--- src/rtl/cpu_output_uart_if.sv ---
// Write-side bus of the CPU output UART: core write strobe/data in, FIFO and serializer status out.
interface cpu_output_uart_if #(
    parameter int WORD_SIZE = 32
);
    logic                 wr_en;
    logic [WORD_SIZE-1:0] wr_data;
    logic                 full;
    logic                 empty;
    logic                 busy;
    logic                 overflow;

    modport master (
        output wr_en, wr_data,
        input  full, empty, busy, overflow
    );

    modport slave (
        input  wr_en, wr_data,
        output full, empty, busy, overflow
    );
endinterface

--- src/rtl/cpu_output_uart.sv ---
// Buffers 32-bit CPU output words in a FIFO and sends each as four UART bytes, LSB first.
// Optional OUT_PARITY_EN adds an even-parity bit per byte (8E1 instead of 8N1).
//
// state  | meaning
// IDLE   | line high; pops the FIFO head as soon as one is buffered
// START  | start bit (low) for one bit time
// DATA   | eight data bits of the current byte, LSB first
// PARITY | even parity of the current byte (OUT_PARITY_EN only)
// STOP   | stop bit (high); next byte or back to IDLE after byte 3
module cpu_output_uart #(
    parameter int WORD_SIZE    = 32,
    parameter int FIFO_DEPTH   = 8,
    parameter int CLKS_PER_BIT = 868
) (
    input  logic               clk,
    input  logic               rst,
    cpu_output_uart_if.slave   bus,
    output logic               tx
);
    localparam int PW = $clog2(FIFO_DEPTH);
    localparam int CW = PW + 1;
    localparam int BW = $clog2(CLKS_PER_BIT);
    localparam logic [CW-1:0] DEPTH     = CW'(FIFO_DEPTH);
    localparam logic [BW-1:0] BAUD_LOAD = BW'(CLKS_PER_BIT - 1);

`ifdef OUT_PARITY_EN
    typedef enum logic [2:0] {IDLE, START, DATA, PARITY, STOP} state_t;
`else
    typedef enum logic [1:0] {IDLE, START, DATA, STOP} state_t;
`endif

    logic [WORD_SIZE-1:0] mem [FIFO_DEPTH];
    logic [PW-1:0]        wr_ptr;
    logic [PW-1:0]        rd_ptr;
    logic [CW-1:0]        count;
    logic [CW-1:0]        count_nxt;
    logic                 push;
    logic                 pop;

    state_t               state;
    logic [WORD_SIZE-1:0] shifter;
    logic [1:0]           byte_idx;
    logic [2:0]           bit_idx;
    logic [BW-1:0]        baud_cnt;
    logic                 baud_tc;
    logic [7:0]           cur_byte;

    // A write while full is dropped even if IDLE pops on the same edge.
    assign push     = bus.wr_en && (count != DEPTH);
    assign pop      = (state == IDLE) && !bus.empty;
    assign baud_tc  = (baud_cnt == '0);
    assign cur_byte = shifter[{byte_idx, 3'b000} +: 8];

    always_comb begin
        count_nxt = count;
        if (push && !pop)
            count_nxt = count + 1'b1;
        else if (!push && pop)
            count_nxt = count - 1'b1;
    end

    always_ff @(posedge clk) begin
        if (push)
            mem[wr_ptr] <= bus.wr_data;
    end

    always_ff @(posedge clk or negedge rst) begin
        if (!rst) begin
            wr_ptr       <= '0;
            rd_ptr       <= '0;
            count        <= '0;
            bus.full     <= 1'b0;
            bus.empty    <= 1'b1;
            bus.overflow <= 1'b0;
        end else begin
            if (push)
                wr_ptr <= wr_ptr + 1'b1;
            if (pop)
                rd_ptr <= rd_ptr + 1'b1;
            if (bus.wr_en && (count == DEPTH))
                bus.overflow <= 1'b1;
            count     <= count_nxt;
            bus.full  <= (count_nxt == DEPTH);
            bus.empty <= (count_nxt == '0);
        end
    end

    // tx is registered from the current state, so the line trails the state by one clock.
    always_ff @(posedge clk or negedge rst) begin
        if (!rst) begin
            state    <= IDLE;
            shifter  <= '0;
            byte_idx <= '0;
            bit_idx  <= '0;
            baud_cnt <= '0;
            tx       <= 1'b1;
            bus.busy <= 1'b0;
        end else begin
            case (state)
                IDLE: begin
                    tx <= 1'b1;
                    if (pop) begin
                        shifter  <= mem[rd_ptr];
                        byte_idx <= '0;
                        bit_idx  <= '0;
                        baud_cnt <= BAUD_LOAD;
                        state    <= START;
                        bus.busy <= 1'b1;
                    end
                end
                START: begin
                    tx <= 1'b0;
                    if (baud_tc) begin
                        baud_cnt <= BAUD_LOAD;
                        bit_idx  <= '0;
                        state    <= DATA;
                    end else begin
                        baud_cnt <= baud_cnt - 1'b1;
                    end
                end
                DATA: begin
                    tx <= cur_byte[bit_idx];
                    if (baud_tc) begin
                        baud_cnt <= BAUD_LOAD;
                        if (bit_idx == 3'd7) begin
`ifdef OUT_PARITY_EN
                            state <= PARITY;
`else
                            state <= STOP;
`endif
                        end else begin
                            bit_idx <= bit_idx + 1'b1;
                        end
                    end else begin
                        baud_cnt <= baud_cnt - 1'b1;
                    end
                end
`ifdef OUT_PARITY_EN
                PARITY: begin
                    tx <= ^cur_byte;
                    if (baud_tc) begin
                        baud_cnt <= BAUD_LOAD;
                        state    <= STOP;
                    end else begin
                        baud_cnt <= baud_cnt - 1'b1;
                    end
                end
`endif
                STOP: begin
                    tx <= 1'b1;
                    if (baud_tc) begin
                        baud_cnt <= BAUD_LOAD;
                        if (byte_idx != 2'd3) begin
                            byte_idx <= byte_idx + 1'b1;
                            state    <= START;
                        end else begin
                            state    <= IDLE;
                            bus.busy <= 1'b0;
                        end
                    end else begin
                        baud_cnt <= baud_cnt - 1'b1;
                    end
                end
                default: begin
                    tx       <= 1'b1;
                    state    <= IDLE;
                    bus.busy <= 1'b0;
                end
            endcase
        end
    end
endmodule

--- src/flat_wrapper.sv ---
// flat-port wrapper written by rule: the top's interface ports become plain ports
module cpu_output_uart_flat 
#(
    parameter int WORD_SIZE    = 32,
    parameter int FIFO_DEPTH   = 8,
    parameter int CLKS_PER_BIT = 868
)
  (clk, rst, tx, bus_wr_en, bus_wr_data, bus_full, bus_empty, bus_busy, bus_overflow);
  cpu_output_uart_if #(.WORD_SIZE(WORD_SIZE)) bus_i ();
  input  logic clk;
  input  logic rst;
  output logic tx;
  input wire logic [$bits(bus_i.wr_en)-1:0] bus_wr_en;
  input wire logic [$bits(bus_i.wr_data)-1:0] bus_wr_data;
  output wire logic [$bits(bus_i.full)-1:0] bus_full;
  output wire logic [$bits(bus_i.empty)-1:0] bus_empty;
  output wire logic [$bits(bus_i.busy)-1:0] bus_busy;
  output wire logic [$bits(bus_i.overflow)-1:0] bus_overflow;
  assign bus_i.wr_en = bus_wr_en;
  assign bus_i.wr_data = bus_wr_data;
  assign bus_full = bus_i.full;
  assign bus_empty = bus_i.empty;
  assign bus_busy = bus_i.busy;
  assign bus_overflow = bus_i.overflow;
  cpu_output_uart #(.WORD_SIZE(WORD_SIZE), .FIFO_DEPTH(FIFO_DEPTH), .CLKS_PER_BIT(CLKS_PER_BIT)) u_core (.clk(clk), .rst(rst), .bus(bus_i), .tx(tx));
endmodule
--- config.mk ---
export PLATFORM = asap7
export DESIGN_NAME = cpu_output_uart_flat
export DESIGN_NICKNAME = d
export VERILOG_FILES = /design/src/rtl/cpu_output_uart_if.sv /design/src/rtl/cpu_output_uart.sv /design/src/flat_wrapper.sv
export SDC_FILE = /design/constraint.sdc
export NUM_CORES = 1
export LEC_CHECK = 0
export BUFFER_PORTS_ARGS = -buffer_cell BUFx2_ASAP7_75t_R
export CORE_UTILIZATION = 65
export CORNER = BC
export DETAILED_ROUTE_END_ITERATION = 8
export GPL_TIMING_DRIVEN = 1
export HOLD_SLACK_MARGIN = 5.0
export PLACE_DENSITY = 0.85
export SLEW_MARGIN = 20
export SYNTH_ARGS = -nofsm -noshare
export SYNTH_HDL_FRONTEND = slang
export SYNTH_SLANG_ARGS = --single-unit
--- constraint.sdc ---
# times in ps, capacitances in fF
create_clock -name clk -period 410 [get_ports clk]
set_input_delay 20.5 -clock clk [delete_from_list [all_inputs] [get_ports clk]]
set_output_delay 20.5 -clock clk [all_outputs]
set_load 2 [all_outputs]
--- asap7_excerpts/config.mk ---
# Some lines of asap7/config.mk
# A value set with ?= is a default, which the design's own settings replace.
export DONT_USE_CELLS          = *x1p*_ASAP7* *xp*_ASAP7*
export DONT_USE_CELLS          += SDF* ICG*
export PLACE_DENSITY ?= 0.60
export MIN_ROUTING_LAYER       ?= M2
export MIN_CLK_ROUTING_LAYER   ?= M4
export MAX_ROUTING_LAYER       ?= M7
--- asap7_excerpts/tech.lef ---
# Some lines of asap7/lef/asap7_tech_1x_201209.lef
LAYER M1
  TYPE ROUTING ;
  DIRECTION VERTICAL ;
  PITCH 0.036 ;
  WIDTH 0.018 ;
END M1
LAYER M2
  TYPE ROUTING ;
  DIRECTION HORIZONTAL ;
  WIDTH 0.018 ;
  PITCH 0.045 0.036 ;
END M2
LAYER M3
  TYPE ROUTING ;
  DIRECTION VERTICAL ;
  PITCH 0.036 ;
  WIDTH 0.018 ;
END M3
LAYER M4
  TYPE ROUTING ;
  DIRECTION HORIZONTAL ;
  PITCH 0.048 ;
  WIDTH 0.024 ;
END M4
LAYER M5
  TYPE ROUTING ;
  DIRECTION VERTICAL ;
  PITCH 0.048 ;
  WIDTH 0.024 ;
END M5
LAYER M6
  TYPE ROUTING ;
  DIRECTION HORIZONTAL ;
  PITCH 0.064 ;
  WIDTH 0.032 ;
END M6
LAYER M7
  TYPE ROUTING ;
  DIRECTION VERTICAL ;
  PITCH 0.064 ;
  WIDTH 0.032 ;
  TYPE ROUTING ;
  DIRECTION VERTICAL ;
END M7
# Some lines of asap7/lef/asap7sc7p5t_28_R_1x_220121a.lef
SITE asap7sc7p5t
  CLASS CORE ;
  SIZE 0.054 BY 0.270 ;
END asap7sc7p5t
--- asap7_excerpts/setRC.tcl ---
# Some lines of asap7/setRC.tcl
# Resistance in kohm and capacitance in fF, per um of wire. Final timing uses extracted values instead.
set_layer_rc -layer M2 -resistance 4.62311E-02 -capacitance 1.84542E-01
set_layer_rc -layer M3 -resistance 3.63251E-02 -capacitance 1.53955E-01
set_layer_rc -layer M4 -resistance 2.03083E-02 -capacitance 1.89434E-01
set_layer_rc -layer M5 -resistance 1.93005E-02 -capacitance 1.71593E-01
set_layer_rc -layer M6 -resistance 1.18619E-02 -capacitance 1.76146E-01
set_layer_rc -layer M7 -resistance 1.25311E-02 -capacitance 1.47030E-01
set_wire_rc -signal -resistance 3.23151E-02 -capacitance 1.73323E-01
set_wire_rc -clock -resistance 5.13971E-02 -capacitance 1.44549E-01
--- asap7_excerpts/cells.lib ---
/* An excerpt, not the whole library; the values are those that the flow read. Cells: for some kinds
   of gate, the type with the most instances after synthesis of the first run. It also covers part
   of the worst setup path after synthesis of the first run. Delay tables are given for some arcs of
   that path, cut to the rows and columns near its slews and loads. Of an arc's conditions, only
   those that set its delay on the path are kept. The other tables are samples, cut to their first
   index points. Units and nominal conditions, the same in each file, are given once. Other cells,
   attributes and tables are omitted. */
/* asap7/lib/NLDM/asap7sc7p5t_AO_RVT_FF_nldm_211120.lib.gz */
library (asap7sc7p5t_AO_RVT_FF_nldm_211120) {
  delay_model : table_lookup;
  capacitive_load_unit (1,ff);
  leakage_power_unit : "1pW";
  time_unit : "1ps";
  voltage_unit : "1V";
  nom_temperature : 0;
  nom_voltage : 0.77;
  operating_conditions (PVT_0P77V_0C) {
    process : 1;
    temperature : 0;
    voltage : 0.77;
  }
  power_lut_template (power_template_7x7_x1) {
    variable_1 : input_transition_time;
    variable_2 : total_output_net_capacitance;
  }
  cell (AO21x1_ASAP7_75t_R) {
    area : 0.08748;
    leakage_power () {
      value : 82.0151;
    }
    pin (Y) {
      direction : output;
      function : "(A1 * A2) + (B)";
      internal_power () {
        related_pin : "B";
        when : "(!A1 * !A2)";
        rise_power (power_template_7x7_x1) {
          index_1 ("5, 10, 20");
          index_2 ("0.72, 1.44, 2.88");
          values ( \
            "0.124563, 0.130423, 0.135505", \
            "0.118582, 0.123404, 0.128664", \
            "0.11508, 0.119451, 0.125006" \
          );
        }
      }
    }
    pin (A1) {
      direction : input;
      capacitance : 0.620008;
      rise_capacitance : 0.620008;
      fall_capacitance : 0.611597;
    }
    pin (A2) {
      direction : input;
      capacitance : 0.634173;
      rise_capacitance : 0.634173;
      fall_capacitance : 0.634001;
    }
    pin (B) {
      direction : input;
      capacitance : 0.634463;
      rise_capacitance : 0.626818;
      fall_capacitance : 0.634463;
    }
  }
}
/* asap7/lib/NLDM/asap7sc7p5t_INVBUF_RVT_FF_nldm_220122.lib.gz */
library (asap7sc7p5t_INVBUF_RVT_FF_nldm_211120) {
  lu_table_template (delay_template_7x7_x1) {
    variable_1 : input_net_transition;
    variable_2 : total_output_net_capacitance;
  }
  cell (BUFx6f_ASAP7_75t_R) {
    area : 0.1458;
    pin (Y) {
      direction : output;
      function : "A";
      timing () {
        related_pin : "A";
        timing_sense : positive_unate;
        timing_type : combinational;
        cell_fall (delay_template_7x7_x1) {
          index_1 ("10, 20, 40");
          index_2 ("2.88, 5.76, 11.52");
          values ( \
            "13.3651, 14.9841, 17.745", \
            "16.4406, 18.0847, 20.795", \
            "20.8547, 22.59, 25.426" \
          );
        }
      }
    }
    pin (A) {
      direction : input;
      capacitance : 1.33316;
      rise_capacitance : 1.33316;
      fall_capacitance : 1.32962;
    }
  }
}
/* asap7/lib/NLDM/asap7sc7p5t_OA_RVT_FF_nldm_211120.lib.gz */
library (asap7sc7p5t_OA_RVT_FF_nldm_211120) {
  lu_table_template (delay_template_7x7_x1) {
    variable_1 : input_net_transition;
    variable_2 : total_output_net_capacitance;
  }
  cell (OA21x2_ASAP7_75t_R) {
    area : 0.10206;
    pin (Y) {
      direction : output;
      function : "(A1 * B) + (A2 * B)";
      timing () {
        related_pin : "B";
        timing_sense : positive_unate;
        timing_type : combinational;
        when : "(A1 * !A2)";
        cell_rise (delay_template_7x7_x1) {
          index_1 ("5, 10, 20, 40");
          index_2 ("1.44, 2.88");
          values ( \
            "16.2206, 18.7715", \
            "17.1387, 19.688", \
            "18.9316, 21.4773", \
            "21.713, 24.3251" \
          );
        }
      }
    }
    pin (A1) {
      direction : input;
      capacitance : 0.618357;
      rise_capacitance : 0.61012;
      fall_capacitance : 0.618357;
    }
    pin (A2) {
      direction : input;
      capacitance : 0.64849;
      rise_capacitance : 0.64849;
      fall_capacitance : 0.648421;
    }
    pin (B) {
      direction : input;
      capacitance : 0.636321;
      rise_capacitance : 0.636321;
      fall_capacitance : 0.629252;
    }
  }
  cell (OAI21x1_ASAP7_75t_R) {
    area : 0.11664;
    pin (Y) {
      direction : output;
      function : "(!A1 * !A2) + (!B)";
      timing () {
        related_pin : "A2";
        timing_sense : negative_unate;
        timing_type : combinational;
        cell_fall (delay_template_7x7_x1) {
          index_1 ("20, 40");
          index_2 ("2.88, 5.76, 11.52");
          values ( \
            "13.3661, 19.3591, 30.8321", \
            "16.1787, 22.8269, 34.9538" \
          );
        }
      }
    }
    pin (A1) {
      direction : input;
      capacitance : 1.23921;
      rise_capacitance : 1.23921;
      fall_capacitance : 1.22492;
    }
    pin (A2) {
      direction : input;
      capacitance : 1.07892;
      rise_capacitance : 1.07761;
      fall_capacitance : 1.07892;
    }
    pin (B) {
      direction : input;
      capacitance : 1.37889;
      rise_capacitance : 1.37827;
      fall_capacitance : 1.37889;
    }
  }
}
/* asap7/lib/NLDM/asap7sc7p5t_SIMPLE_RVT_FF_nldm_211120.lib.gz */
library (asap7sc7p5t_SIMPLE_RVT_FF_nldm_250407) {
  lu_table_template (delay_template_7x7) {
    variable_1 : input_net_transition;
    variable_2 : total_output_net_capacitance;
  }
  cell (NAND2x1_ASAP7_75t_R) {
    area : 0.08748;
    cell_leakage_power : 73.0228;
    leakage_power () {
      value : 73.0228;
    }
    pin (Y) {
      direction : output;
      function : "(!A) + (!B)";
      timing () {
        related_pin : "B";
        timing_sense : negative_unate;
        timing_type : combinational;
        cell_rise (delay_template_7x7) {
          index_1 ("10, 20");
          index_2 ("0.72, 1.44, 2.88");
          values ( \
            "7.80387, 9.91639, 13.8902", \
            "10.0462, 12.84, 17.2648" \
          );
        }
      }
    }
    pin (A) {
      direction : input;
      capacitance : 1.07898;
      rise_capacitance : 1.07898;
      fall_capacitance : 1.04531;
    }
    pin (B) {
      direction : input;
      capacitance : 1.08055;
      rise_capacitance : 1.07894;
      fall_capacitance : 1.08055;
    }
  }
  cell (NAND3x2_ASAP7_75t_R) {
    area : 0.2916;
    pin (Y) {
      direction : output;
      function : "(!A) + (!B) + (!C)";
      timing () {
        related_pin : "C";
        timing_sense : negative_unate;
        timing_type : combinational;
        cell_rise (delay_template_7x7) {
          index_1 ("10, 20");
          index_2 ("2.88, 5.76");
          values ( \
            "14.7646, 18.8369", \
            "18.1761, 22.2731" \
          );
        }
      }
    }
    pin (A) {
      direction : input;
      capacitance : 2.8911;
      rise_capacitance : 2.88096;
      fall_capacitance : 2.8911;
    }
    pin (B) {
      direction : input;
      capacitance : 2.82094;
      rise_capacitance : 2.82094;
      fall_capacitance : 2.73117;
    }
    pin (C) {
      direction : input;
      capacitance : 2.6173;
      rise_capacitance : 2.6173;
      fall_capacitance : 2.52003;
    }
  }
  cell (OR4x1_ASAP7_75t_R) {
    area : 0.10206;
    pin (Y) {
      direction : output;
      function : "(A) + (B) + (C) + (D)";
      timing () {
        related_pin : "D";
        timing_sense : positive_unate;
        timing_type : combinational;
        cell_fall (delay_template_7x7) {
          index_1 ("10, 20, 40");
          index_2 ("1.44, 2.88");
          values ( \
            "29.148, 33.85", \
            "30.6621, 35.3639", \
            "33.0999, 37.8695" \
          );
        }
      }
    }
    pin (A) {
      direction : input;
      capacitance : 0.65693;
      rise_capacitance : 0.65693;
      fall_capacitance : 0.65538;
    }
    pin (B) {
      direction : input;
      capacitance : 0.613645;
      rise_capacitance : 0.602144;
      fall_capacitance : 0.613645;
    }
    pin (C) {
      direction : input;
      capacitance : 0.612334;
      rise_capacitance : 0.599666;
      fall_capacitance : 0.612334;
    }
    pin (D) {
      direction : input;
      capacitance : 0.630443;
      rise_capacitance : 0.61667;
      fall_capacitance : 0.630443;
    }
  }
}
/* asap7/lib/NLDM/asap7sc7p5t_SEQ_RVT_FF_nldm_220123.lib */
library (asap7sc7p5t_SEQ_RVT_FF_nldm_220123) {
  lu_table_template (delay_template_7x7) {
    variable_1 : input_net_transition;
    variable_2 : total_output_net_capacitance;
  }
  power_lut_template (passive_power_template_7x1) {
    variable_1 : input_transition_time;
  }
  cell (DFFASRHQNx1_ASAP7_75t_R) {
    area : 0.37908;
    pin (QN) {
      direction : output;
      function : "IQN";
      timing () {
        related_pin : "CLK";
        timing_sense : non_unate;
        timing_type : rising_edge;
        cell_fall (delay_template_7x7) {
          index_1 ("5, 10");
          index_2 ("0.72, 1.44");
          values ( \
            "36.5224, 40.4407", \
            "38.0546, 41.9779" \
          );
        }
      }
    }
    pin (CLK) {
      direction : input;
      capacitance : 0.503152;
      rise_capacitance : 0.503152;
      fall_capacitance : 0.502958;
    }
    pin (D) {
      direction : input;
      capacitance : 0.623429;
      rise_capacitance : 0.623429;
      fall_capacitance : 0.620511;
    }
    pin (RESETN) {
      direction : input;
      capacitance : 0.802909;
      rise_capacitance : 0.802909;
      fall_capacitance : 0.800303;
    }
    pin (SETN) {
      direction : input;
      capacitance : 1.16446;
      rise_capacitance : 1.16211;
      fall_capacitance : 1.16446;
    }
    ff (IQN,IQNN) {
      clear : "!SETN";
      clocked_on : "CLK";
      next_state : "!D";
      preset : "!RESETN";
    }
  }
  cell (DFFHQNx1_ASAP7_75t_R) {
    area : 0.2916;
    leakage_power () {
      value : 150.698;
    }
    pin (QN) {
      direction : output;
      function : "IQN";
    }
    pin (CLK) {
      direction : input;
      capacitance : 0.52201;
      rise_capacitance : 0.517449;
      fall_capacitance : 0.52201;
      internal_power () {
        when : "(!D * !QN)";
        fall_power (passive_power_template_7x1) {
          index_1 ("5, 10, 20");
          values ( \
            "0.729938, 0.724046, 0.718802" \
          );
        }
      }
    }
    pin (D) {
      direction : input;
      capacitance : 0.62135;
      rise_capacitance : 0.62135;
      fall_capacitance : 0.619256;
    }
    ff (IQN,IQNN) {
      clocked_on : "CLK";
      next_state : "!D";
    }
  }
}
Word level (Yosys, flattened, before mapping)
Memory sizes are Yosys's and may differ from the RTL's. A register that Yosys moved wholly into a read port is not among the register bits.
Cells that the tools add are included.
W data, S select, Z words.

word-level totals
  output and inout bits = 5
  memories kept = 1
  word-level logic and storage cells = 89
  latch bits = 0
  memory bits (writable) = 256
  memory bits (read-only) = 0
  flip-flop bits (word level) = 32
  input bits = 35

operators by class
  muxes and demuxes = 30
  shifts and indexed selects = 1
  reductions and logical operators = 21
  multiply operators = 0
  bitwise gates (word level) = 0
  order comparisons = 1
  equality and inequality tests = 16
  $add $sub $neg = 7
  div/mod/pow operators = 0

memories
  memory      depth  width  rd ports  clocked after memory_dff  write ports  line                   text
  u_core.mem  8      32     1         1                         1            cpu_output_uart.sv:32  logic [WORD_SIZE-1:0] mem [FIFO_DEPTH];

operators by type and width
  cell                     count
  $shiftx A32 B6 Y8        1
  $mux W10                 2
  $pmux W10 S2             1
  $mux W2                  8
  $mux W3                  4
  $ne A2 B1 Y1 const B     6
  $logic_not A10 Y1        1
  $reduce_and A5 Y1        2
  $sub A10 B1 Y10 const B  1
  $add A3 B1 Y3 const B    3
  $pmux W3 S3              1
  $eq A4 B4 Y1 const B     2
  $mux W4                  2
  $pmux W2 S4              1
  $reduce_and A4 Y1        2
  $mux W1                  7
  $ne A2 B2 Y1 const B     3
  $logic_and A1 B1 Y1      5
  $add A4 B1 Y4 const B    1
  $eq A2 B2 Y1 const B     2
  $logic_not A1 Y1         4
  $logic_not A4 Y1         1
  $lt A3 B4 Y1 const B     1
  $ne A4 B4 Y1 const B     1
  14 further kinds         14

Longest topological paths before layout
Gate-level depths: netlist of the first run.

  depth in word-level cells = 7
  depth in mapped cells = 8
  gate-level depth less buffers = 5

Worst setup path before layout of the first run
OpenSTA, ideal clock, no wires.

  path type = reg2reg
  from = register u_core.count[1]
  to = memory u_core.mem[7][10]
  data arrival time = 184.9 ps
  library setup time = 15.0 ps
  path slack = 210.0 ps
  cell stages (with the launch flop) = 9
  clock period less this slack = 200.0 ps
  required time = 395.0 ps
  buffers on the path = 3
  cell sequence = DFFASRHQNx1 -> BUFx6f -> NAND3x2 -> OAI21x1 -> OR4x1 -> BUFx6f -> BUFx6f -> NAND2x1 -> OA21x2

between the ends
  cells in the longest elaborated chain, start to end = 4

RTL lines
  item                           line                   text
  from (decl)                    cpu_output_uart.sv:35  logic [CW-1:0] count;
  from (signal assigned)         cpu_output_uart.sv:82  count <= count_nxt;
  $ne A4 B4 Y1                   cpu_output_uart.sv:49  assign push = bus.wr_en && (count != DEPTH);
  $logic_and A1 B1 Y1            cpu_output_uart.sv:49
  $mux W1                        cpu_output_uart.sv:63  if (push)
  $mux W1 (not written as such)  cpu_output_uart.sv:64  mem[wr_ptr] <= bus.wr_data;
  to (decl)                      cpu_output_uart.sv:32

Every way passes these cells.

Worst setup path after layout of the first run
  from = register u_core.count[1]
  to = memory u_core.mem[5][18]

The elaborated chain is that of the path after synthesis.

Cells and area after synthesis of the first run, for the excerpt's cell types
instances and area
  cell              count  total area (um^2)
  DFFHQNx1          256    74.650
  AO21x1            243    21.258
  NAND2x1           211    18.458
  OA21x2            79     8.063
  DFFASRHQNx1       64     24.261
  BUFx6f            22     3.208
  OR4x1             6      0.612
  OAI21x1           2      0.233
  NAND3x2           1      0.292
  other types (23)  818    69.284
  total             1702   220.318

Slew, load and delay along the worst setup path after synthesis of the first run
OpenSTA, ideal clock, no wires.

launch
  path type = reg2reg
  clock arrival at the launching flip-flop = 0.0 ps

arcs
  cell         arc        edges         input slew (ps)  fanout  load (fF)  cell delay (ps)  arrival at the output (ps)
  DFFASRHQNx1  CLK -> QN  rise -> fall  0.0              1       1.33       38.3             38.3
  BUFx6f       A -> Y     fall -> fall  18.3             8       7.55       18.4             56.7
  NAND3x2      C -> Y     fall -> rise  10.1             5       4.08       16.5             73.2
  OAI21x1      A2 -> Y    rise -> fall  22.7             7       4.63       17.4             90.7
  OR4x1        D -> Y     fall -> fall  26.5             2       1.91       33.0             123.6
  BUFx6f       A -> Y     fall -> fall  16.4             10      10.14      19.0             142.7
  BUFx6f       A -> Y     fall -> fall  12.2             10      10.81      18.1             160.8
  NAND2x1      B -> Y     fall -> rise  12.6             1       0.64       8.1              168.9
  OA21x2       B -> Y     rise -> rise  12.0             1       0.62       16.1             184.9

at the end point
  data arrival time = 184.9 ps
  required time = 395.0 ps
  path slack = 210.0 ps

==> metrics.md, run 1 <==
| Metric | Value |
|---|---|
| Total GRT Usage | a little under an eighth |
| Crit start category | flop |
| Peak Freq | about 3300 MHz |
| Synth Register Bits | 320 |
| H-tree Lvls | 2 |
| Combinational share of power | about 44% |
| Clock Skew | ~4.9 ps |
| Clk sinks | between 300 and 400 |
| Largest net degree at the start of global routing | between 60 and 70 |
| Status | complete, but fails checks |
| Clk buf depth | 3 |
| Failing checks | negative hold slack |
| Core Region | 332.1 um2 |
| Synthesized area | between 200 and 250 um2 |
| Pre-antenna DRT Iters | 4 |
| Final period demand of the worst path | approximately 300 ps |
| Rel. slew slack | between 6 and 7% |
| Clock Power Share | 15.3% |
| Worst-path clk slew | 11 ps |
| Seq pwr share | 40.2% |
| Final hold violations | 8 |
| Post-CTS Resized | 0 |
| DRC | 0 |
| Critical Path RT | 475 ps |
| Syn Inst Count | 1,702 |
| Die width | between 20 and 25 um |
| Filler cells | ~1,600 |
| Power per cell area | approximately 28,000 nW/um2 |
| Period utilization | between 70 and 80% |
| RD Place Congestion | around 0.55 |
| Row cnt | 67 |
| Worst slew pin tran | approximately 300 ps |
| Starting Density | between 60% and 70% |
| Sequential fraction of the synthesis area | between 40% and 50% |
| CP Capture Type | flop |
| Placement Setup Slack | approximately 130 ps |
| Via-to-Cell Ratio | roughly 7.3 |
| Root Driver | BUFx4 |
| CTS Buf Count | 38 |
| CP max FO | 33 |
| Worst hold margin | -15.24 ps |
| Synth warnings | 1 |
| DR top layer | M5 |
| CTS tree | done |
| Hold Path Class | input pin to asynchronous set/reset pin |
| Clk Latency, worst-skew pair | just over 70 ps |
| Number of global-route vias before repair | approximately 14,000 |
| Max Slew Vio Count | 0 |
| Top cells by area, synth | DFFHQNx1 (34%), DFFASRHQNx1 (11%), AO21x1 (9.6%), NAND2x1 (8.4%), NOR2x1 (8.1%) |
| Grt ovf | 0 |
| Sw power | 2.230 mW |
| Ys async rst share | around 20% |
| P_leak | between 100 and 150 nW |
| Antenna Violating Nets Remaining | 0 |
| Net count, final | between 1,500 and 2,000 |
| PortBufs | 39 |
| Setup TNS | 0 ps |
| Internal power | between 4 and 5 mW |
| Fraction of layout cells with a size suffix above 1 | 27.54% |
| I/O pin total | 40 |
| RSZ-0062 raised after global routing | no |
| Yosys top cell by area | DFFHQNx1 |
| Synth cell count leaders | DFFHQNx1 (256), AO21x1 (243), NAND2x1 (211) |
| M2 WL | 1.489 mm |
| Ys flop type | DFFHQNx1 |
| Top-count cell post-synth | DFFHQNx1 |
| Vias | 14,880 |
| DIE AREA | 416.6 um2 |
| PnR worst setup slack | 105.6 ps |
| Max Cap Viol | 0 |
| Mean post-synth cell area | around 0.13 um2 |
| M4 wire length | 402 um |
| Detailed Route Iter0 Violations | 410 |
| Synth top area share | 33.88% |
| Distinct cells, synth | 32 |
| WL M3 | roughly 2 mm |
| Maximum VDD drop | 9.049 mV |
| ANT cells | 0 |
| Final WL | ~4 mm |
| Sw Ratio | 33.15% |
| Finish-stage setup viols | 0 |
| Utilization after layout | 72.35% |
| Per-cell routed wire length | ~2.0 um |
| First-pass GRT wire length | about 6.5 mm |
| Layout area overhead | 9.073% |
| Worst Path Class, Setup | flop to flop |
| Critical Path AT | 369 ps |
| Die Y | around 20 um |
| DP HPWL | approximately 2.4 mm |
## critical path: stages (launching register included)
cell and delay [ps]:
DFFASRHQNx1 66, NAND3x2 31, OA211x2 29, AND3x2 67, BUFx6f 38, NOR2x1 12, AO21x1 17, BUFx2 13
## cells in the final DEF (no fill, tap or decap), drive strengths merged
cell and count:
AND5 3, OAI22 2, DFFHQN 256, OR4 6, AND3 45, AOI211 1, INV 190, XNOR2 10
OR5 2, AO32 3, OA221 1, NAND3 3, NAND2 211, AO21 243, BUF 269, DFFASRHQN 64
OA211 144, AND4 10, OR2 2, AND2 10, OR3 79, AOI21 2, AO221 2, OAI21 2
TIEHI 64, NOR2 203, OA21 79
## cell type report
| cell class | count | area, um2 | share of cell area [%] |
|---|---|---|---|
| Tie cell | 64 | 2.799 | 1.165 |
| Sequential cell | 320 | 98.91 | 41.16 |
| Inverter | 189 | 8.267 | 3.440 |
| Tap cell | 134 | 3.907 | 1.626 |
| Timing Repair Buffer | 202 | 15.64 | 6.510 |
| Multi-Input combinational cell | 1063 | 100.6 | 41.86 |
| Clock inverter | 1 | 0.07290 | 0.03034 |
| Clock buffer | 67 | 10.12 | 4.211 |
## kinds of logic (layout without fill, tap and decap cells)
group           after synthesis  count (layout)  synth area share (%)
flops                       320             320                 44.89
buf+inv                     318             459                 9.483
compound gates              479             479                 21.75
xor+xnor                     10              10                0.7279
other cells                   1              64               0.01985
simple gates                574             574                 23.12
## per-stage QoR
| stage | hold slack [ps] | power, mW | std cells | instance area [um2] |
|---|---|---|---|---|
| CTS | 5.017 | 6.701 | 2039 | 240.2 |
| global route | 5.004 | 6.930 | 2040 | 240.3 |
| finish | -15.24 | 6.728 | 2040 | 240.3 |
| detailed placement | 40.89 | 5.591 | 1832 | 219.9 |
| floorplan | -5.292 | 5.407 | 1765 | 223.1 |
| global placement | 40.98 | 5.545 | 1832 | 219.9 |
## per-layer routing
metal	vias to the layer above	track usage (%)
M7	-	0
M6	0	0
M5	0	2.024
M4	89	2.035
M3	822	24.59
M2	8054	27.93
M1	5912	-
## repair_timing
item,4_1_cts,5_1_grt
hold buffers,139,1
hold endpoints to repair,317,4
setup buffers,0,0
## power by group through the flow
stage | sequential (mW) | clock, mW | combinational (mW)
2_1_floorplan | 2.66 | 0 | 2.75
3_3_place_gp | 2.73 | 0 | 2.82
3_5_place_dp | 2.73 | 0 | 2.86
4_1_cts | 2.70 | 1.03 | 2.96
5_1_grt | 2.74 | 1.07 | 3.12
6_report | 2.71 | 1.03 | 2.99
## worst paths after layout
kind                       cells after the start                        endpoint  slack [ps]                      startpoint
max                                            7     u_core.mem[5][18]$_DFFE_PP_         106       u_core.count[1]$_DFF_PN0_
min                                            2       u_core.count[1]$_DFF_PN0_         -15                             rst
max reg2reg                                    7     u_core.mem[5][18]$_DFFE_PP_         106       u_core.count[1]$_DFF_PN0_
min reg2reg                                    1  u_core.baud_cnt[7]$_DFFE_PN0P_          43  u_core.baud_cnt[7]$_DFFE_PN0P_
max in group asynchronous                      2             u_core.tx$_DFF_PN1_         311                             rst
min in group clk                               5     u_core.mem[3][24]$_DFFE_PP_           8                 bus_wr_data[24]
## sequential cells by signal (all words and copies together) (netlist names), 2 cells and up
register         count
u_core.shifter      32
u_core.baud_cnt     10
u_core.mem         256
u_core.rd_ptr        3
u_core.bit_idx       3
u_core.state         2
u_core.wr_ptr        3
u_core.byte_idx      2
u_core.count         4
Power figures use the tool's default switching activity.
==> run 2: changes to the inputs <==
- CORE_UTILIZATION: 65 -> 63
- PLACE_DENSITY: 0.85 -> 0.82
- clock period: 410 -> 300 ps (I/O delays scaled with it)
==> metrics.md, run 2 (synthesis gave the netlist of run 1 again) <==
| Metric | Value |
|---|---|
| Crit. Startpoint | u_core.count[1]$_DFF_PN0_ |
| Pre-antenna DRT Iters | 4 (unchanged) |
| Worst R2R Start | u_core.count[1]$_DFF_PN0_ |
| HP Start | bus_wr_data[19] |
| Die width | 20.70 um (+1.4%) |
| Max Cap Viol | 0 (unchanged) |
| RD Place Congestion | 0.5674 (+3.7%) |
| Detailed Route Iter0 Violations | 387 (-5.6%) |
| I/O pin total | 40 (unchanged) |
| Seq pwr share | 40.4% (+0.2 points) |
| Clk Latency, worst-skew pair | 71 ps (about the same) |
| Clk buf depth | 3 (unchanged) |
| P_leak | 142.1 nW (+2.5%) |
| CP max FO | 64 (+94%) |
| Grt ovf | 0 (unchanged) |
| Placed cell count | 1,853 (+1.1%) |
| Internal power | 6.062 mW (+35%) |
| Antenna Violating Nets Remaining | 0 (unchanged) |
| M4 wire length | 441 um (+9.7%) |
| Largest regs | u_core.mem (256), u_core.shifter (32), u_core.baud_cnt (10) |
| Via-to-Cell Ratio | 7.330 (+0.51%) |
| Non-Filler Instances | 2,091 (+2.5%) |
| CTS Buf Count | 38 (unchanged) |
| Hold Path Class | input pin to flop |
| PortBufs | 39 (unchanged) |
| Setup TNS | 0 ps (unchanged) |
| Worst Path Class, Setup | flop to flop |
| DIE AREA | 428.5 um2 (+2.9%) |
| Critical Path RT | 360 ps (-115 ps) |
| Top reg by flops | u_core.mem |
| DP HPWL | 2.504 mm (+6.2%) |
| Sw power | 3.078 mW (+38%) |
| Period utilization | 90.59% (+16 points) |
| Die Y | 20.70 um (+1.4%) |
| Power per cell area | 37,390 nW/um2 (+34%) |
| Sw Ratio | 33.68% (+0.53 points) |
| Commonest cells after routing, fill and taps aside | DFFHQNx1 (256), AO21x1 (243), BUFx2 (226) |
| DRC | 0 (unchanged) |
| Layout area overhead | 10.95% |
| H-tree Lvls | 2 (unchanged) |
| Final WL | 4.137 mm (+3.8%) |
| Status | finished, final reports clean |
| Combinational share of power | 45.5% (+1.1 points) |
| Starting Density | 64.41% (-1.9 points) |
| Largest register FFs | 256 (unchanged) |
| Clk sinks | 320 (unchanged) |
| Root Driver | BUFx4 |
| Finish-stage setup viols | 0 (unchanged) |
| CTS tree | done |
| Core Region | 342.0 um2 (+3.0%) |
| Rel. slew slack | 52.33% (+46 points) |
| CP Capture Type | flop |
| Worst-path clk slew | 12 ps (about the same) |
| Post-CTS Resized | 0 (unchanged) |
| Peak Freq | 3680 MHz (+12%) |
| M2 WL | 1.549 mm (+4.0%) |
| CTS Hold Buffers Added | 167 (+20%) |
| Critical Path AT | 332 ps (-37 ps) |
| First-pass GRT wire length | 6.688 mm (+3.5%) |
| Net count, final | 1,961 (+2.5%) |
| Max Slew Vio Count | 0 (unchanged) |
| Largest net degree at the start of global routing | 67 (-1.5%) |
| ANT cells | 0 (unchanged) |
| Clock Power Share | 14.2% (-1.1 points) |
| Number of global-route vias before repair | 13,680 (+0.64%) |
| Final hold violations | 0 (-8) |
| Utilization after layout | 71.47% (-0.89 points) |
| Maximum VDD drop | 9.119 mV (+0.77%) |
| Fraction of layout cells with a size suffix above 1 | 29.36% (+1.8 points) |
| Crit start category | flop |
| Worst slew pin tran | 152.6 ps (-146.5 ps) |
| Clock Skew | 5.535 ps (+0.6660 ps) |
| RSZ-0062 raised after global routing | no |
| WL M3 | 2.056 mm (+2.4%) |
| Final period demand of the worst path | 271.8 ps (-32.63 ps) |
| Most common cell after layout, fill and taps aside | DFFHQNx1 |
| Row cnt | 68 (+1.5%) |
| Per-cell routed wire length | 1.978 um (+1.3%) |
| Vias | 15,330 (+3.0%) |
| Total GRT Usage | 11.63% (-0.018 points) |
| # Post-CTS Setup Buffers | 0 (unchanged) |
## run 2: final cells by class
class                      instances  area, um2
tap                              136      3.966
multi-input combinational       1063      100.6
timing repair buffer             250      20.47
tie                               64      2.799
inverter                         189      8.267
clock buffer                      68      9.127
clock inverter                     1     0.3208
fill                            1684      97.60
sequential                       320      98.91
## run 2: through the flow
| stage | area, um2 | total power, mW | hold slack (ps) | worst slack [ps] |
|---|---|---|---|---|
| 2_1_floorplan | 223.1 | 7.389 | -10.79 | 100.0 |
| 3_3_place_gp | 222.7 | 7.632 | 35.59 | 51.48 |
| 3_5_place_dp | 222.7 | 7.688 | 34.77 | 46.95 |
| 4_1_cts | 244.3 | 9.102 | 5.235 | 46.84 |
| 5_1_grt | 244.4 | 9.413 | 5.376 | 34.20 |
| 6_report | 244.4 | 9.140 | 7.875 | 28.24 |
## run 2: final timing paths
kind | endpoint | slack, ps | cells past startpoint
hold reg to reg | u_core.baud_cnt[7]$_DFFE_PN0P_ | 42 | 1
setup / recovery | u_core.mem[1][5]$_DFFE_PP_ | 28 | 6
hold / removal | u_core.mem[3][19]$_DFFE_PP_ | 8 | 5
min in group asynchronous | u_core.rd_ptr[2]$_DFFE_PN0P_ | 16 | 7
setup reg to reg | u_core.mem[1][5]$_DFFE_PP_ | 28 | 6
max in group asynchronous | u_core.tx$_DFF_PN1_ | 227 | 6
## run 2: metal layers
metal  GRT usage [%]  share of wire [%]  vias up
M1                 -                  -     6009
M2             28.46                 37     8304
M3             24.17                 50      914
M4             1.882                 11       99
M5             2.008                2.2        0
M6                 0                  0        0
M7                 0                  0        -
## run 2: power groups by stage
stage	clock network [mW]	registers (mW)	logic [mW]
finish	1.29	3.69	4.16
global route	1.35	3.73	4.33
CTS	1.30	3.69	4.12
detailed placement	0	3.73	3.96
global placement	0	3.72	3.91
floorplan	0	3.63	3.76
## run 2: critical path, cell delays in order (launching register included)
cell and delay (ps):
DFFASRHQNx1 65, NAND3x2 31, OAI21x1 21, OR3x2 31, BUFx6f 24, NAND2x1 25
OA21x2 19
==> run 3: changes to the inputs <==
- CORE_ASPECT_RATIO: default -> 0.5
- CORE_UTILIZATION: 63 -> 38
- PLACE_DENSITY: 0.82 -> default
==> metrics.md, run 3 (synthesis gave the netlist of run 1 again) <==
| Metric | Value |
|---|---|
| # Post-CTS Setup Buffers | 0 (unchanged) |
| Clk Latency, worst-skew pair | 68 ps (-4 ps) |
| ANT cells | 0 (unchanged) |
| Detailed Route Iter0 Violations | 390 (+0.78%) |
| Cell depth of the worst flop-to-flop path | 7 (+1) |
| CP top delay family | simple AND/OR/NAND/NOR gates |
| Placed cell count | 1,874 (+1.1%) |
| Max Cap Viol | 0 (unchanged) |
| Filler cells | 2,851 (+69%) |
| Final hold violations | 0 (unchanged) |
| DP HPWL | 2.653 mm (+5.9%) |
| Top reg by flops | u_core.mem |
| Clk buf depth | 3 (unchanged) |
| Design Power | 8.950 mW (-2.1%) |
| DRC | 0 (unchanged) |
| Utilization after layout | 42.30% (-29 points) |
| Number of global-route vias before repair | 12,840 (-6.1%) |
| P_leak | 140.0 nW (-1.5%) |
| RD Place Congestion | 0.5438 (-4.2%) |
| Starting Density | 38.69% (-26 points) |
| Largest net degree at the start of global routing | 65 (-3.0%) |
| CP Capture Type | flop |
| H-tree Lvls | 1 (-1) |
| Final WL | 4.418 mm (+6.8%) |
| CTS Buf Count | 17 (-55%) |
| Critical Path AT | 341 ps (+9 ps) |
| Hold Path Class | input pin to flop |
| Worst Hold End | u_core.mem[6][7]$_DFFE_PP_ |
| Most common cell after layout, fill and taps aside | DFFHQNx1 |
| FF-to-FF End | u_core.mem[2][8]$_DFFE_PP_ |
| Worst Path Class, Setup | flop to flop |
| Footprint of the multi-input gates | 100.6 um2 (unchanged) |
| Critical Path RT | 363 ps (+3 ps) |
| Clk sinks | 320 (unchanged) |
| Die width | 36.05 um (+74%) |
| Grt ovf | 0 (unchanged) |
| Layout area overhead | 9.338% |
| Root Driver | BUFx8 |
| Setup TNS | 0 ps (unchanged) |
| Power per cell area | 37,150 nW/um2 (-0.64%) |
| Status | finished, final reports clean |
| Via-to-Cell Ratio | 7.220 (-1.5%) |
| Net count, final | 1,926 (-1.8%) |
| First-pass GRT wire length | 6.821 mm (+2.0%) |
| Hold path depth | 5 (unchanged) |
| CTS tree | done |
| DP Area | 222.8 um2 (about the same) |
| Post-CTS Resized | 0 (unchanged) |
| Worst stage delay on the critical path | 66 ps (about the same) |
| Critical-path cell list | NAND3x2 -> OA21x2 -> AND4x2 -> BUFx6f -> NOR2x1 -> AO21x1 -> BUFx2 |
| Crit start category | flop |
| CP max FO | 40 (-38%) |
| Total GRT Usage | 7.604% (-4.0 points) |
| R2R setup slack | 22 ps (-6 ps) |
| Pre-antenna DRT Iters | 4 (unchanged) |
| Antenna Violating Nets Remaining | 0 (unchanged) |
| RSZ-0062 raised after global routing | no |
| Non-Filler Instances | 2,057 (-1.6%) |
| Max stage delay cell, worst path | DFFASRHQNx1 |
| Worst hold margin | 5.674 ps (-2.201 ps) |
| Die Y | 19.03 um (-8.1%) |
| Vias | 14,850 (-3.1%) |
| Fraction of layout cells with a size suffix above 1 | 27.35% (-2.0 points) |
| Row cnt | 62 (-8.8%) |
| Commonest cells after routing, fill and taps aside | DFFHQNx1 (256), AO21x1 (243), NAND2x1 (211) |
| CP bufs+invs | 2 (+1) |
| Max Slew Vio Count | 0 (unchanged) |
| I/O pin total | 40 (unchanged) |
| Final period demand of the worst path | 277.6 ps (+5.805 ps) |
| Core Region | 569.5 um2 (+66%) |
| Rel. slew slack | 48.57% (-3.8 points) |
| Largest register FFs | 256 (unchanged) |
| Clock Skew | 7.441 ps (+1.905 ps) |
| PnR worst setup slack | 22.44 ps (-5.806 ps) |
| Register Area | 98.91 um2 (unchanged) |
| Final cell area excluding filler cells | 240.9 um2 (-1.5%) |
| HP Start | bus_wr_data[7] |
| Period utilization | 92.52% (+1.9 points) |
| Placement Setup Slack | 49.22 ps (+2.268 ps) |
| Worst-path clk slew | 18 ps (+6 ps) |
| DIE AREA | 685.9 um2 (+60%) |
| CTS Hold Buffers Added | 151 (-9.6%) |
| Worst R2R Start | u_core.count[1]$_DFF_PN0_ |
| Largest regs | u_core.mem (256), u_core.shifter (32), u_core.baud_cnt (10) |
| Finish-stage setup viols | 0 (unchanged) |
| Per-cell routed wire length | 2.148 um (+8.6%) |
| Peak Freq | 3603 MHz (-2.1%) |
| Worst slew pin tran | 164.6 ps (+12.03 ps) |
| Maximum VDD drop | 11.00 mV (+21%) |
| PortBufs | 39 (unchanged) |
-- run 3: cell type report --
type                    count  share of cell area (%)
well taps                 156                   1.888
inverters                 189                   3.432
clock buffers              24                   2.542
flip-flops and latches    320                   41.06
clock inverters             5                  0.2966
multi-input cells        1063                   41.76
repair buffers            236                   7.862
tie cells                  64                   1.162
-- run 3: worst max path at each step --
| stage | to | start | cells past startpoint | slack (ps) |
|---|---|---|---|---|
| 3_5_place_dp | u_core.mem[1][6]$_DFFE_PP_ | u_core.count[1]$_DFF_PN0_ | 6 | 49 |
| 4_1_cts | u_core.mem[7][11]$_DFFE_PP_ | u_core.count[1]$_DFF_PN0_ | 7 | 44 |
| 5_1_grt | u_core.mem[2][8]$_DFFE_PP_ | u_core.count[1]$_DFF_PN0_ | 7 | 14 |
| 6_report | u_core.mem[2][8]$_DFFE_PP_ | u_core.count[1]$_DFF_PN0_ | 7 | 22 |
| 3_3_place_gp | u_core.mem[1][9]$_DFFE_PP_ | u_core.count[1]$_DFF_PN0_ | 6 | 51 |
| 2_1_floorplan | u_core.mem[7][10]$_DFFE_PP_ | u_core.count[1]$_DFF_PN0_ | 8 | 100 |
-- run 3: worst register-to-register path: cells and delay by family (launching register included) --
family | cells | stage delay (ps)
AO/OA/AOI/OAI | 2 | 46
buffers and inverters | 2 | 33
flip-flops | 1 | 66
AND/OR/NAND/NOR | 3 | 128
-- run 3: where the power goes --
part           switching (mW)  total, mW  internal, mW
Combinational            1.84       4.12          2.28
Clock                   0.579       1.16         0.580
Sequential              0.638       3.67          3.03
Total                    3.06       8.95          5.89
-- run 3: per-layer routing --
metal / up-vias / wire (um) / part of all wire, % / GRT usage (%)
M7: - / 0 / 0 / 0
M5: 0 / 92 / 2.1 / 1.180
M2: 8291 / 2070 / 47 / 20.67
M1: 5920 / - / - / -
M3: 579 / 1957 / 44 / 14.15
M6: 0 / 0 / 0 / 0
M4: 61 / 297 / 6.7 / 1.109
